### config.mk
export PLATFORM = asap7
export DESIGN_NAME = pwm_dac
export DESIGN_NICKNAME = d
export VERILOG_FILES = /design/src/rtl/pwm_dac.sv
export SDC_FILE = /design/constraint.sdc
export NUM_CORES = 1
export LEC_CHECK = 0
export BUFFER_PORTS_ARGS = -buffer_cell BUFx2_ASAP7_75t_R
export CORE_MARGIN = 1
export CORE_UTILIZATION = 30
export CORNER = BC
export DETAILED_ROUTE_END_ITERATION = 10
export PLACE_DENSITY_LB_ADDON = 0.15
export RECOVER_POWER = 100
export SETUP_SLACK_MARGIN = 40.0
export SYNTH_ARGS = -nofsm -noshare
export SYNTH_HDL_FRONTEND = slang
export SYNTH_SLANG_ARGS = --single-unit
### constraint.sdc
# times in ps, capacitances in fF
create_clock -name clk -period 205 [get_ports clk]
set_input_delay 20.5 -clock clk [delete_from_list [all_inputs] [get_ports clk]]
set_output_delay 20.5 -clock clk [all_outputs]
set_load 5 [all_outputs]
### src/rtl/pwm_dac.sv
// PWM DAC: converts ready/valid sample stream into a single-bit PWM output.
// Duty is reloaded only at period boundaries from a one-deep holding register.
module pwm_dac #(
    parameter int WIDTH    = 8,
    parameter int PRESCALE = 1
) (
    input  logic             clk,
    input  logic             rst,
    input  logic             en,
    input  logic [WIDTH-1:0] sample_in,
    input  logic             sample_valid,
    output logic             sample_req,
    output logic             pwm_out,
    output logic             period_start,
    output logic             underrun
);

    localparam int PW = (PRESCALE > 1) ? $clog2(PRESCALE) : 1;
    localparam logic [PW-1:0]    PRE_LAST = PW'(PRESCALE - 1);
    localparam logic [WIDTH-1:0] CNT_LAST = '1;

    typedef enum logic {
        IDLE,
        RUN
    } state_t;

    state_t state, state_next;

    logic [PW-1:0]    pre, pre_next;
    logic [WIDTH-1:0] cnt, cnt_next;
    logic [WIDTH-1:0] duty, duty_next;
    logic [WIDTH-1:0] hold, hold_next;
    logic             full, full_next;
    logic             underrun_next;
    logic             pwm_next;
    logic             accept;
    logic             tick;
    logic             entering;
    logic             boundary;

    always_ff @(posedge clk) begin
        if (rst) begin
            state <= IDLE;
        end else begin
            state <= state_next;
        end
    end

    always_comb begin
        state_next = state;
        case (state)
            IDLE:    if (en)  state_next = RUN;
            RUN:     if (!en) state_next = IDLE;
            default: state_next = IDLE;
        endcase
    end

    always_comb begin
        pre_next      = pre;
        cnt_next      = cnt;
        duty_next     = duty;
        hold_next     = hold;
        full_next     = full;
        underrun_next = underrun;

        accept   = sample_valid && sample_req;
        tick     = (pre == PRE_LAST);
        entering = (state == IDLE) && en;
        boundary = entering || ((state == RUN) && en && tick && (cnt == CNT_LAST));
        pwm_next = (state == RUN) && en && (cnt < duty);

        if ((state == RUN) && en) begin
            if (tick) begin
                pre_next = '0;
                cnt_next = cnt + 1'b1;
            end else begin
                pre_next = pre + 1'b1;
            end
        end else begin
            pre_next = '0;
            cnt_next = '0;
        end

        if ((state == RUN) && !en) begin
            duty_next = '0;
        end

        if (accept) begin
            hold_next = sample_in;
            full_next = 1'b1;
        end

        // Boundary load reads the old hold; a same-cycle accept refills hold.
        if (boundary) begin
            if (full) begin
                duty_next = hold;
                if (!accept) begin
                    full_next = 1'b0;
                end
            end else if (accept) begin
                duty_next = sample_in;
                hold_next = hold;
                full_next = 1'b0;
            end else if (entering) begin
                duty_next = '0;
            end else begin
                underrun_next = 1'b1;
            end
        end
    end

    always_ff @(posedge clk) begin
        if (rst) begin
            pre          <= '0;
            cnt          <= '0;
            duty         <= '0;
            hold         <= '0;
            full         <= 1'b0;
            sample_req   <= 1'b0;
            pwm_out      <= 1'b0;
            period_start <= 1'b0;
            underrun     <= 1'b0;
        end else begin
            pre          <= pre_next;
            cnt          <= cnt_next;
            duty         <= duty_next;
            hold         <= hold_next;
            full         <= full_next;
            sample_req   <= !full_next;
            pwm_out      <= pwm_next;
            period_start <= boundary;
            underrun     <= underrun_next;
        end
    end

endmodule

======== Word level (Yosys, flattened, before mapping) ========
Cells that the tools add are included.
word-level totals
  output and inout bits ................... 4
  logic and storage cells ................. 49
  bits of input ports ..................... 12
  register bits ........................... 31
cells by class
  eq/ne operators ......................... 2
  reductions and logical operators ........ 13
  magnitude comparators ................... 1
  add/sub/neg operators ................... 2
  multiplexer cells ....................... 15
  bitwise logic cells ..................... 6
operators by type and width
  cell                 number
  $mux 8               9
  $add 8x1->8 const B  1
  $eq 8x8->1 const B   1
  $lt 8x8->1           1
  $logic_and 1x1->1    7
  $mux 1               6
  $not 1->1            6
  $reduce_and 4->1     1
  $ne 3x3->1 const B   1
  $reduce_or 3->1      1
  $logic_not 1->1      2
  $reduce_or 2->1      1
  $add 1x1->1 const B  1
  $logic_or 1x1->1     1

======== Longest topological paths before layout ========
Gate-level depths: netlist (run 1).
  depth in word-level cells ............... 7
  gate-level depth with buffers ........... 8
  gate-level depth less buffers ........... 5

======== Least setup slack after synthesis (run 1) ========
OpenSTA, ideal clock, no wires.
  path type ............................... register -> register
  start ................................... register cnt[3]
  end ..................................... register sample_req
  slack ................................... 13.0 ps
  setup time .............................. 15.0 ps
  period minus slack after synthesis ...... 192.0 ps
  arrival ................................. 177.0 ps
  required time ........................... 190.0 ps
  cell stages (with the launch flop) ...... 7
  buffers on the path ..................... 1
  cells stage by stage .................... DFFHQNx1 -> OR3x1 -> OR4x1 -> OAI21x1 -> BUFx6f -> MAJx2 -> AND2x2
between the ends
  cells in the longest elaborated chain, start to end .. 5
ends and longest elaborated chain
  item                    RTL line  source
  start, declared         30        logic [WIDTH-1:0] cnt, cnt_next;
  start signal, assigned  125       cnt <= cnt_next;
  $eq 8x8->1              69        boundary = entering || ((state == RUN) && en && tick && (cnt == CNT_LAST));
  $logic_and 1x1->1       69
  $logic_or 1x1->1        69
  $mux 1                  94        if (boundary) begin
  $logic_not 1->1         129       sample_req <= !full_next;
  end signal, assigned    129
  end, declared           12        output logic sample_req,
Every way passes these cells.
A chain may end at the register's enable or synchronous reset.

======== Worst setup path in the final report (run 1) ========
  start ................................... register cnt[4]
  end ..................................... register underrun
between the ends
  cells in the longest elaborated chain, start to end .. 4
ends and longest elaborated chain
  item                        RTL line  source
  $eq 8x8->1                  69
  $logic_and 1x1->1           69
  $logic_or 1x1->1            69
  $reduce_and 4->1 (no line)  n/a
  end signal, assigned        132       underrun <= underrun_next;
  end, declared               15        output logic underrun
Every way passes these cells.

==> results of run 1 <==
==> power breakdown <==
part,switching (mW),leakage (nW),internal (mW),total [mW]
Sequential,0.00795,5.10,0.239,0.247
Combinational,0.0404,12.4,0.0384,0.0789
Clock,0.0830,0.902,0.131,0.214
Total,0.131,18.4,0.409,0.540
==> state kept, by name (all words and copies together), names as in the netlist <==
| register | flops |
|---|---|
| cnt | 8 |
| duty | 8 |
| hold | 8 |
| full | 1 |
| period_start | 1 |
| pre | 1 |
| pwm_out | 1 |
| sample_req | 1 |
| state | 1 |
| underrun | 1 |
==> cell usage in the layout (no fill, tap or decap), types with 2 or more instances in the layout <==
master    Yosys  routed
AND2x2        8       8
AND3x1       14      14
AND5x1        1       2
AO21x1       15      15
AO221x1       3       3
AO22x1        3       3
AOI21x1       8       8
BUFx12        0       3
BUFx2         4      27
BUFx3         0      13
DFFHQNx1     31      30
INVx1        25      22
INVx2         0       3
NAND2x1      14      11
NAND2x2       0       3
NOR2x1        2       2
OA211x2      17      17
OAI21x1       3       3
OR3x1         5       5
OR4x1         3       3
XNOR2x2       5       5
==> critical path, stage by stage (launching register included) <==
cell and delay [ps]:
DFFHQNx1 45, OR3x1 23, OR4x1 33, OAI21x1 11, BUFx2 25, BUFx2 21
AO32x1 18
==> metrics by stage <==
step	total power, mW	worst slack, ps	instances	utilization	hold slack, ps
2_1_floorplan	0.322	20.6	177	-	31.6
3_3_place_gp	0.334	13.0	256	0.346	42.9
3_5_place_dp	0.334	14.5	256	0.346	43.0
4_1_cts	0.545	28.8	274	0.373	1.29
5_1_grt	0.555	13.4	277	0.372	0.319
6_report	0.540	20.2	277	0.372	2.24
==> worst paths after layout <==
| check | end | slack, ps | cells after the start |
|---|---|---|---|
| hold / removal | hold[5] | 2 | 2 |
| setup / recovery | underrun | 20 | 6 |
| setup reg to reg | underrun | 20 | 6 |
| hold reg to reg | underrun | 43 | 2 |
==> layer usage <==
metal  part of all wire  GRT usage  vias up  wire length [um]
M7                    0          0        -                 0
M6                    0          0        0                 0
M5                0.028     0.0149        2                12
M4                0.062     0.0181       14                27
M3                 0.48     0.0880       68               210
M2                 0.42      0.100      897               184
M1                    -          -      683                 -
==> layout make-up <==
cell class / count / area, sq um / share of cell area
repair buffers: 36 / 2.89 / 0.102
tie cells: 1 / 0.0437 / 0.00155
well taps: 64 / 1.87 / 0.0660
inverters: 25 / 1.14 / 0.0402
clock buffers: 8 / 1.06 / 0.0376
flip-flops and latches: 31 / 9.05 / 0.320
multi-input cells: 112 / 12.2 / 0.432
==> logic make-up (layout without fill, tap and decap cells) <==
logic type	Yosys count	after routing	share of synthesized area
compound gates	54	54	0.261
simple gates	51	51	0.215
buf+inv	33	69	0.0891
flops	31	31	0.386
xor+xnor	6	6	0.0411
fa+ha+maj	1	1	0.00561
other cells	1	1	0.00187
==> what timing repair did <==
| action | 4_1_cts | 5_1_grt |
|---|---|---|
| setup buffers | 9 | 3 |
| endpoints found under the setup margin | 21 | 23 |
| gates resized for setup | 3 | 3 |
| pin swaps | 5 | 8 |
| gates cloned | 1 | 0 |
==> out/qor.txt, run 1 <==
run status: finished clean
Net Count, Synth: 189
CP Class: reg2reg
Worst IR Drop VDD: 4.22 mV
share of layout cells above drive strength 1: 0.418
Worst-Margin Slew: 46.1 ps
Antenna Nets Post-Route: 0
max-cap check violation count: 0
aggregate global routing overflow: 0
hold_buf cts: 0
CTS buffer count: 5
pwr dens: 19100 nW/um^2
Mapped Cells: 177
Hold WC Path Type: in2reg
GPL Wtd Cong: 0.530
die span in x: 10.8 um
CP Data Arrival Time: 215 ps
Detail Placement HPWL: 307 um
# diodes: 0
DRT iter0 DRCs: 50
Clk pin slew, worst setup/hold paths: 23 ps
Worst setup SP type: flip-flop
post-synthesis sequential area ratio: 0.386
clock latency on the worst-skew pair: 37 ps
Cell Area, Synth: 23.4 sq um
hold wc startpoint: sample_in[5]
async set-reset flop share out of synthesis: 0
Syn-to-layout area delta: 20.9%
Setup violations, final: 0
period utilization: 0.901
Rel. slew slack: 0.856
first-pass GRT wire length: 703 um
clk buf depth: 2
drt pass-1 iters: 4
Worst R2R Start: cnt[4]
Ports: 16
Final Cell Area: 28.3 sq um
# fillers: 389
Yosys top cell by area: DFFHQNx1
site row count: 32
Final Max Slew Viols: 0
Synth Register Bits: 31
Max Clk Rate: 5410 MHz
Main synth FF type: DFFHQNx1
setup TNS: 0 ps
most frequent cell after synthesis: DFFHQNx1
CP Data Required Time: 235 ps
fin nets: 224
CTS H-tree lvls: 2
vias in the first global route: 1556
area of the core: 76.0 sq um
total wire length: 435 um
CTS tree: built
CTS root buf: BUFx2
Die H: 10.8 um
worst-path maximum fanout: 10
Vias: 1664
GRT Overall Usage: 0.0453
Setup Skew: 2.61 ps
Hold Fails Final Rpt: 0
endpoint class of the critical path: flip-flop
routed length per placed instance: 1.57 um
die area: 117 sq um
top post-synthesis cells by area: DFFHQNx1 39%, OA211x2 8.5%, AO21x1 5.6%
Static Leakage: 18.4 nW
starting density of the core: 0.308
DR vias/cell: 6.01
largest net degree at the start of global routing: 17
Yosys warnings: 1
Post-synth top cells: 31 x DFFHQNx1, 25 x INVx1, 17 x OA211x2
Area after DPL: 26.3 sq um
Avg Cell Area, Syn: 0.132 sq um
# DRC: 0
RSZ-0062 raised after global routing: yes
Final min period: 185 ps
clock sinks: 31
CP Launch Point: cnt[4]
port bufs: 15
Yosys cell types: 31
area share of the largest cell type after synthesis: 0.386
No activity file was read; power rests on OpenSTA's default activity.
==> run 2: changes to the inputs <==
--- a/config.mk
+++ b/config.mk
@@ -12,7 +12,7 @@
 export DETAILED_ROUTE_END_ITERATION = 10
 export PLACE_DENSITY_LB_ADDON = 0.15
 export RECOVER_POWER = 100
-export SETUP_SLACK_MARGIN = 40.0
+export SETUP_SLACK_MARGIN = 15.0
 export SYNTH_ARGS = -nofsm -noshare
 export SYNTH_HDL_FRONTEND = slang
 export SYNTH_SLANG_ARGS = --single-unit
==> out/qor.txt, run 2 (same netlist as run 1, synthesis figures left out) <==
Max Clk Rate: 5310 MHz
commonest non-fill, non-tap cell in the layout: DFFHQNx1
Hold WC Path Type: in2reg
# fillers: 395
Antenna Nets Post-Route: 0
Detail Placement HPWL: 315 um
CP Data Arrival Time: 225 ps
clock latency on the worst-skew pair: 37 ps
first-pass GRT wire length: 687 um
die span in x: 10.8 um
Hold Fails Final Rpt: 0
GRT Overall Usage: 0.0445
DRT iter0 DRCs: 31
Worst-Margin Slew: 49.0 ps
Vias: 1628
Critical-path top delay cell: DFFHQNx1
# diodes: 0
largest net degree at the start of global routing: 17
Final Max Slew Viols: 0
Worst IR Drop VDD: 3.49 mV
clock network fraction of design power: 0.307
GPL Wtd Cong: 0.550
CTS H-tree lvls: 2
Syn-to-layout area delta: 15.5%
GR Util M3: 0.0759
fin nets: 215
M4 usage: 0.0191
site row count: 32
die area: 117 sq um
port bufs: 15
multi-input logic area: 12.1 sq um
placed cells: 257
Non-Filler Instances: 268
Rel. slew slack: 0.847
biggest regs: cnt x8, duty x8, hold x8
final design utilization: 0.355
switch share: 0.273
DR WL M3: 190 um
GR Util M2: 0.109
CP Class: reg2reg
most frequent cells in the layout: 30 x DFFHQNx1, 25 x INVx1, 22 x BUFx2, 17 x OA211x2, 15 x AO21x1
Final min period: 188 ps
total wire length: 419 um
endpoint class of the critical path: flip-flop
# DRC: 0
drt pass-1 iters: 3
aggregate global routing overflow: 0
clock sinks: 31
run status: finished clean
internal power: 340 uW
CTS root buf: BUFx2
max incr delay on CP: 47 ps
Worst setup SP type: flip-flop
period utilization: 0.918
share of layout cells above drive strength 1: 0.363
setup TNS: 0 ps
max-cap check violation count: 0
worst-path maximum fanout: 16
Setup violations, final: 0
clk buf depth: 2
Ports: 16
worst-path cell chain: INVx1 -> AND5x1 -> AO221x1 -> BUFx6f -> NAND2x1 -> OA211x2
starting density of the core: 0.308
CP Data Required Time: 241 ps
DR vias/cell: 6.07
routed length per placed instance: 1.56 um
RSZ-0062 raised after global routing: no
Static Leakage: 16.9 nW
M4 wire len: 25 um
gr busiest metal: M2
Clk pin slew, worst setup/hold paths: 23 ps
Pwr Total: 467 uW
wl on M2: 192 um
pwr dens: 17300 nW/um^2
CTS buffer count: 5
Comb pwr share: 0.165
reg2reg setup slack: 17 ps
area of the core: 76.0 sq um
storage element area: 9.05 sq um
Setup Skew: 2.82 ps
sw power: 128 uW
hold_buf cts: 0
CTS tree: built
Die H: 10.8 um
vias in the first global route: 1495
Seq pwr share: 0.528
[run 2: power by group through the flow]
| stage | clock network (mW) | logic, mW | registers (mW) |
|---|---|---|---|
| 2_1_floorplan | 0 | 0.0643 | 0.256 |
| 3_3_place_gp | 0 | 0.0774 | 0.256 |
| 3_5_place_dp | 0 | 0.0772 | 0.256 |
| 4_1_cts | 0.145 | 0.0776 | 0.247 |
| 5_1_grt | 0.151 | 0.0813 | 0.247 |
| 6_report | 0.143 | 0.0772 | 0.247 |
[run 2: cell type report]
class,count,share of cell area
Multi-Input combinational cell,112,0.446
Sequential cell,31,0.335
Timing Repair Buffer,27,0.0831
Tap cell,64,0.0690
Inverter,25,0.0405
Clock buffer,8,0.0248
Tie cell,1,0.00162
[run 2: repair_timing]
item,in CTS,in global routing
setup buffers,0,3
hold endpoints to repair,0,0
endpoints found under the setup margin,0,7
gates resized for setup,0,1
[run 2: path summary, 6_finish.rpt]
path	end	cells past startpoint	startpoint
hold / removal	hold[1]	2	sample_in[1]
hold reg to reg	underrun	2	underrun
setup / recovery	hold[3]	6	cnt[1]
setup reg to reg	hold[3]	6	cnt[1]
[run 2: critical path: cells and delay by family (launching register included)]
family / cells / cell delay [ps]
DFF: 1 / 47
and+or+nand+nor: 2 / 45
AOI/OAI and AO/OA: 2 / 53
buffers and inverters: 2 / 35
[run 2: metal layers]
| metal | share of wire | vias to the layer above |
|---|---|---|
| M6 | 0 | 0 |
| M5 | 0.026 | 0 |
| M4 | 0.060 | 13 |
| M7 | 0 | - |
| M1 | - | 664 |
| M3 | 0.45 | 68 |
| M2 | 0.46 | 883 |
[run 2: metrics by stage]
step,setup slack [ps],area [sq um],hold WS (ps)
finish,16.8,27.0,2.88
floorplan,16.8,23.4,31.6
global route,13.4,27.0,0.601
global placement,15.5,26.3,43.5
CTS,15.6,27.0,1.67
detailed placement,13.6,26.3,43.7
==> run 3: changes to the inputs <==
--- a/config.mk
+++ b/config.mk
@@ -5,6 +5,7 @@
 export SDC_FILE = /design/constraint.sdc
 export NUM_CORES = 1
 export LEC_CHECK = 0
+export ABC_AREA = 1
 export BUFFER_PORTS_ARGS = -buffer_cell BUFx2_ASAP7_75t_R
 export CORE_MARGIN = 1
 export CORE_UTILIZATION = 30
==> out/qor.txt, run 3 <==
run status: finished clean
# DRC: 0
DRT iter0 DRCs: 12
CP Data Required Time: 243 ps
storage element area: 9.04 sq um
Yosys warnings: 1
Setup Skew: 3.08 ps
pre-CTS setup slack: 23.9 ps
biggest regs: cnt x8, duty x8, hold x8
endpoint class of the critical path: flip-flop
fin nets: 265
reg2reg setup slack: 22 ps
multi-input logic area: 16.2 sq um
WP buf/inv: 1
max-cap check violation count: 0
XOR/XNOR share of the synthesized area: 0.0295
first-pass GRT wire length: 730 um
post-synthesis sequential area ratio: 0.333
hold wc startpoint: rst
hold_buf cts: 8
Hold WC Path Type: in2reg
Vias: 1668
Antenna Nets Post-Route: 0
# fillers: 465
Syn-to-layout area delta: 14.8%
most frequent cell after synthesis: NAND2x1
vias in the first global route: 1683
Worst Hold Path Cells: 3
Yosys top cell by area: DFFHQNx1
CTS H-tree lvls: 2
setup ws final: 22.5 ps
total wire length: 425 um
period utilization: 0.890
pwr dens: 14600 nW/um^2
most frequent cells in the layout: 42 x NAND2x1, 37 x NOR2x1, 31 x BUFx2, 31 x DFFHQNx1, 26 x INVx1
worst-path cell chain: INVx1 -> NAND2x1 -> NOR2x1 -> NAND2x1 -> NOR2x1 -> AND2x2 -> OAI21x1 -> NOR2x1
clock latency on the worst-skew pair: 37 ps
area of the core: 86.8 sq um
Avg Cell Area, Syn: 0.122 sq um
area share of the largest cell type after synthesis: 0.333
simple-gate share of the synthesized area: 0.335
routed length per placed instance: 1.33 um
adder-cell share of the synthesized area: 0.00966
die span in x: 11.5 um
Main synth FF type: DFFHQNx1
Max Clk Rate: 5480 MHz
Clk pin slew, worst setup/hold paths: 21 ps
top post-synthesis cells by area: DFFHQNx1 33%, NAND2x1 14%, NOR2x1 12%
Worst R2R Start: cnt[0]
Die H: 11.5 um
Worst setup SP type: flip-flop
drt pass-1 iters: 2
share of layout cells above drive strength 1: 0.230
Mapped Cells: 223
site row count: 34
Critical-path top delay cell: DFFHQNx1
setup TNS: 0 ps
Detail Placement HPWL: 353 um
Yosys cell types: 26
largest net degree at the start of global routing: 12
CP Data Arrival Time: 220 ps
CP Class: reg2reg
Net Count, Synth: 235
worst-path maximum fanout: 5
async set-reset flop share out of synthesis: 0
Static Leakage: 17.9 nW
DR vias/cell: 5.21
Worst-Margin Slew: 69.9 ps
hold endpoint: hold[7]
largest family of logic cells by synthesized area: simple AND/OR/NAND/NOR gates
CTS buffer count: 5
commonest non-fill, non-tap cell in the layout: NAND2x1
RSZ-0062 raised after global routing: no
Rel. slew slack: 0.782
final design utilization: 0.359
post-cts sizing count: 0
Worst IR Drop VDD: 2.69 mV
most used cell, CP: NOR2x1
Post-CTS Setup Repair Bufs: 0
Post-synth top cells: 42 x NAND2x1, 36 x NOR2x1, 31 x DFFHQNx1
cell depth of the worst flop-to-flop path: 8
Synth Register Bits: 31
GRT Overall Usage: 0.0426
# diodes: 0
GPL Wtd Cong: 0.540
CTS root buf: BUFx2
die area: 133 sq um
Crit path max-delay family: simple AND/OR/NAND/NOR gates
Final Max Slew Viols: 0
Setup violations, final: 0
Ports: 16
clock sinks: 31
aggregate global routing overflow: 0
Cell Area, Synth: 27.2 sq um
complex-gate fraction of the synthesized area: 0.223
clk buf depth: 2
max incr delay on CP: 47 ps
CTS tree: built
Final min period: 183 ps
Hold Fails Final Rpt: 0
port bufs: 15
starting density of the core: 0.313
Crit Reg-Reg Endpoint: cnt[7]
run 3: cell types whose count changed after synthesis, sizes merged, moves of 7 or more:
cell   previous run  this run
NOR2              3        39
AND3             14         5
AOI21             8        23
AO21             16         3
OA211            17         1
AOI22             1         8
OAI21             3        13
NAND2            14        43
run 3: layout make-up:
cell class                      instances  share of cell area
Multi-Input combinational cell        156               0.518
Sequential cell                        31               0.290
Timing Repair Buffer                   30              0.0725
Tap cell                               68              0.0636
Inverter                               28              0.0402
Clock buffer                            6              0.0140
Tie cell                                1             0.00140
run 3: logic make-up after synthesis:
kind of cell	after synthesis
adder cells (fa/ha/maj)	2
AO/OA/AOI/OAI	51
flip-flops	31
buffers and inverters	35
XOR/XNOR	5
other	1
AND/OR/NAND/NOR	98
run 3: how the worst max path moves through the flow:
stage | endpoint | slack [ps] | startpoint | depth (start not counted)
after floorplan | hold[0] | 26 | cnt[3] | 8
after global placement | cnt[7] | 23 | cnt[0] | 8
after detailed placement | cnt[7] | 24 | cnt[0] | 8
after CTS | cnt[7] | 29 | cnt[0] | 8
after global routing | cnt[7] | 14 | cnt[0] | 8
final | cnt[7] | 22 | cnt[0] | 8
run 3: power by group:
group	internal (mW)	switching (mW)	leakage [nW]	total (mW)
sequential	0.239	0.00809	5.06	0.247
combinational	0.0363	0.0579	12.6	0.0942
clock	0.0393	0.0746	0.261	0.114
total	0.315	0.141	17.9	0.455
run 3: metrics by stage:
| step | hold slack (ps) | area, sq um | std cells | total power [mW] |
|---|---|---|---|---|
| 3_5_place_dp | 37.0 | 30.3 | 306 | 0.349 |
| 4_1_cts | 9.66 | 31.3 | 320 | 0.462 |
| 5_1_grt | 8.67 | 31.2 | 320 | 0.472 |
| 3_3_place_gp | 36.2 | 30.3 | 306 | 0.349 |
| 6_report | 10.2 | 31.2 | 320 | 0.455 |
| 2_1_floorplan | 22.7 | 27.2 | 223 | 0.332 |
run 3: tightest hold or removal path, delay by kind of cell:
kind	cells	cell delay, ps
compound gates	1	8
buf+inv	2	31
run 3: layer usage:
metal  routed length (um)  up-vias  part of all wire  global-route usage
M5                     10        0             0.024              0.0130
M4                     20       10             0.047              0.0188
M6                      0        0                 0                   0
M1                      -      762                 -                   -
M3                    200       41              0.47              0.0827
M7                      0        -                 0                   0
M2                    193      855              0.45              0.0935
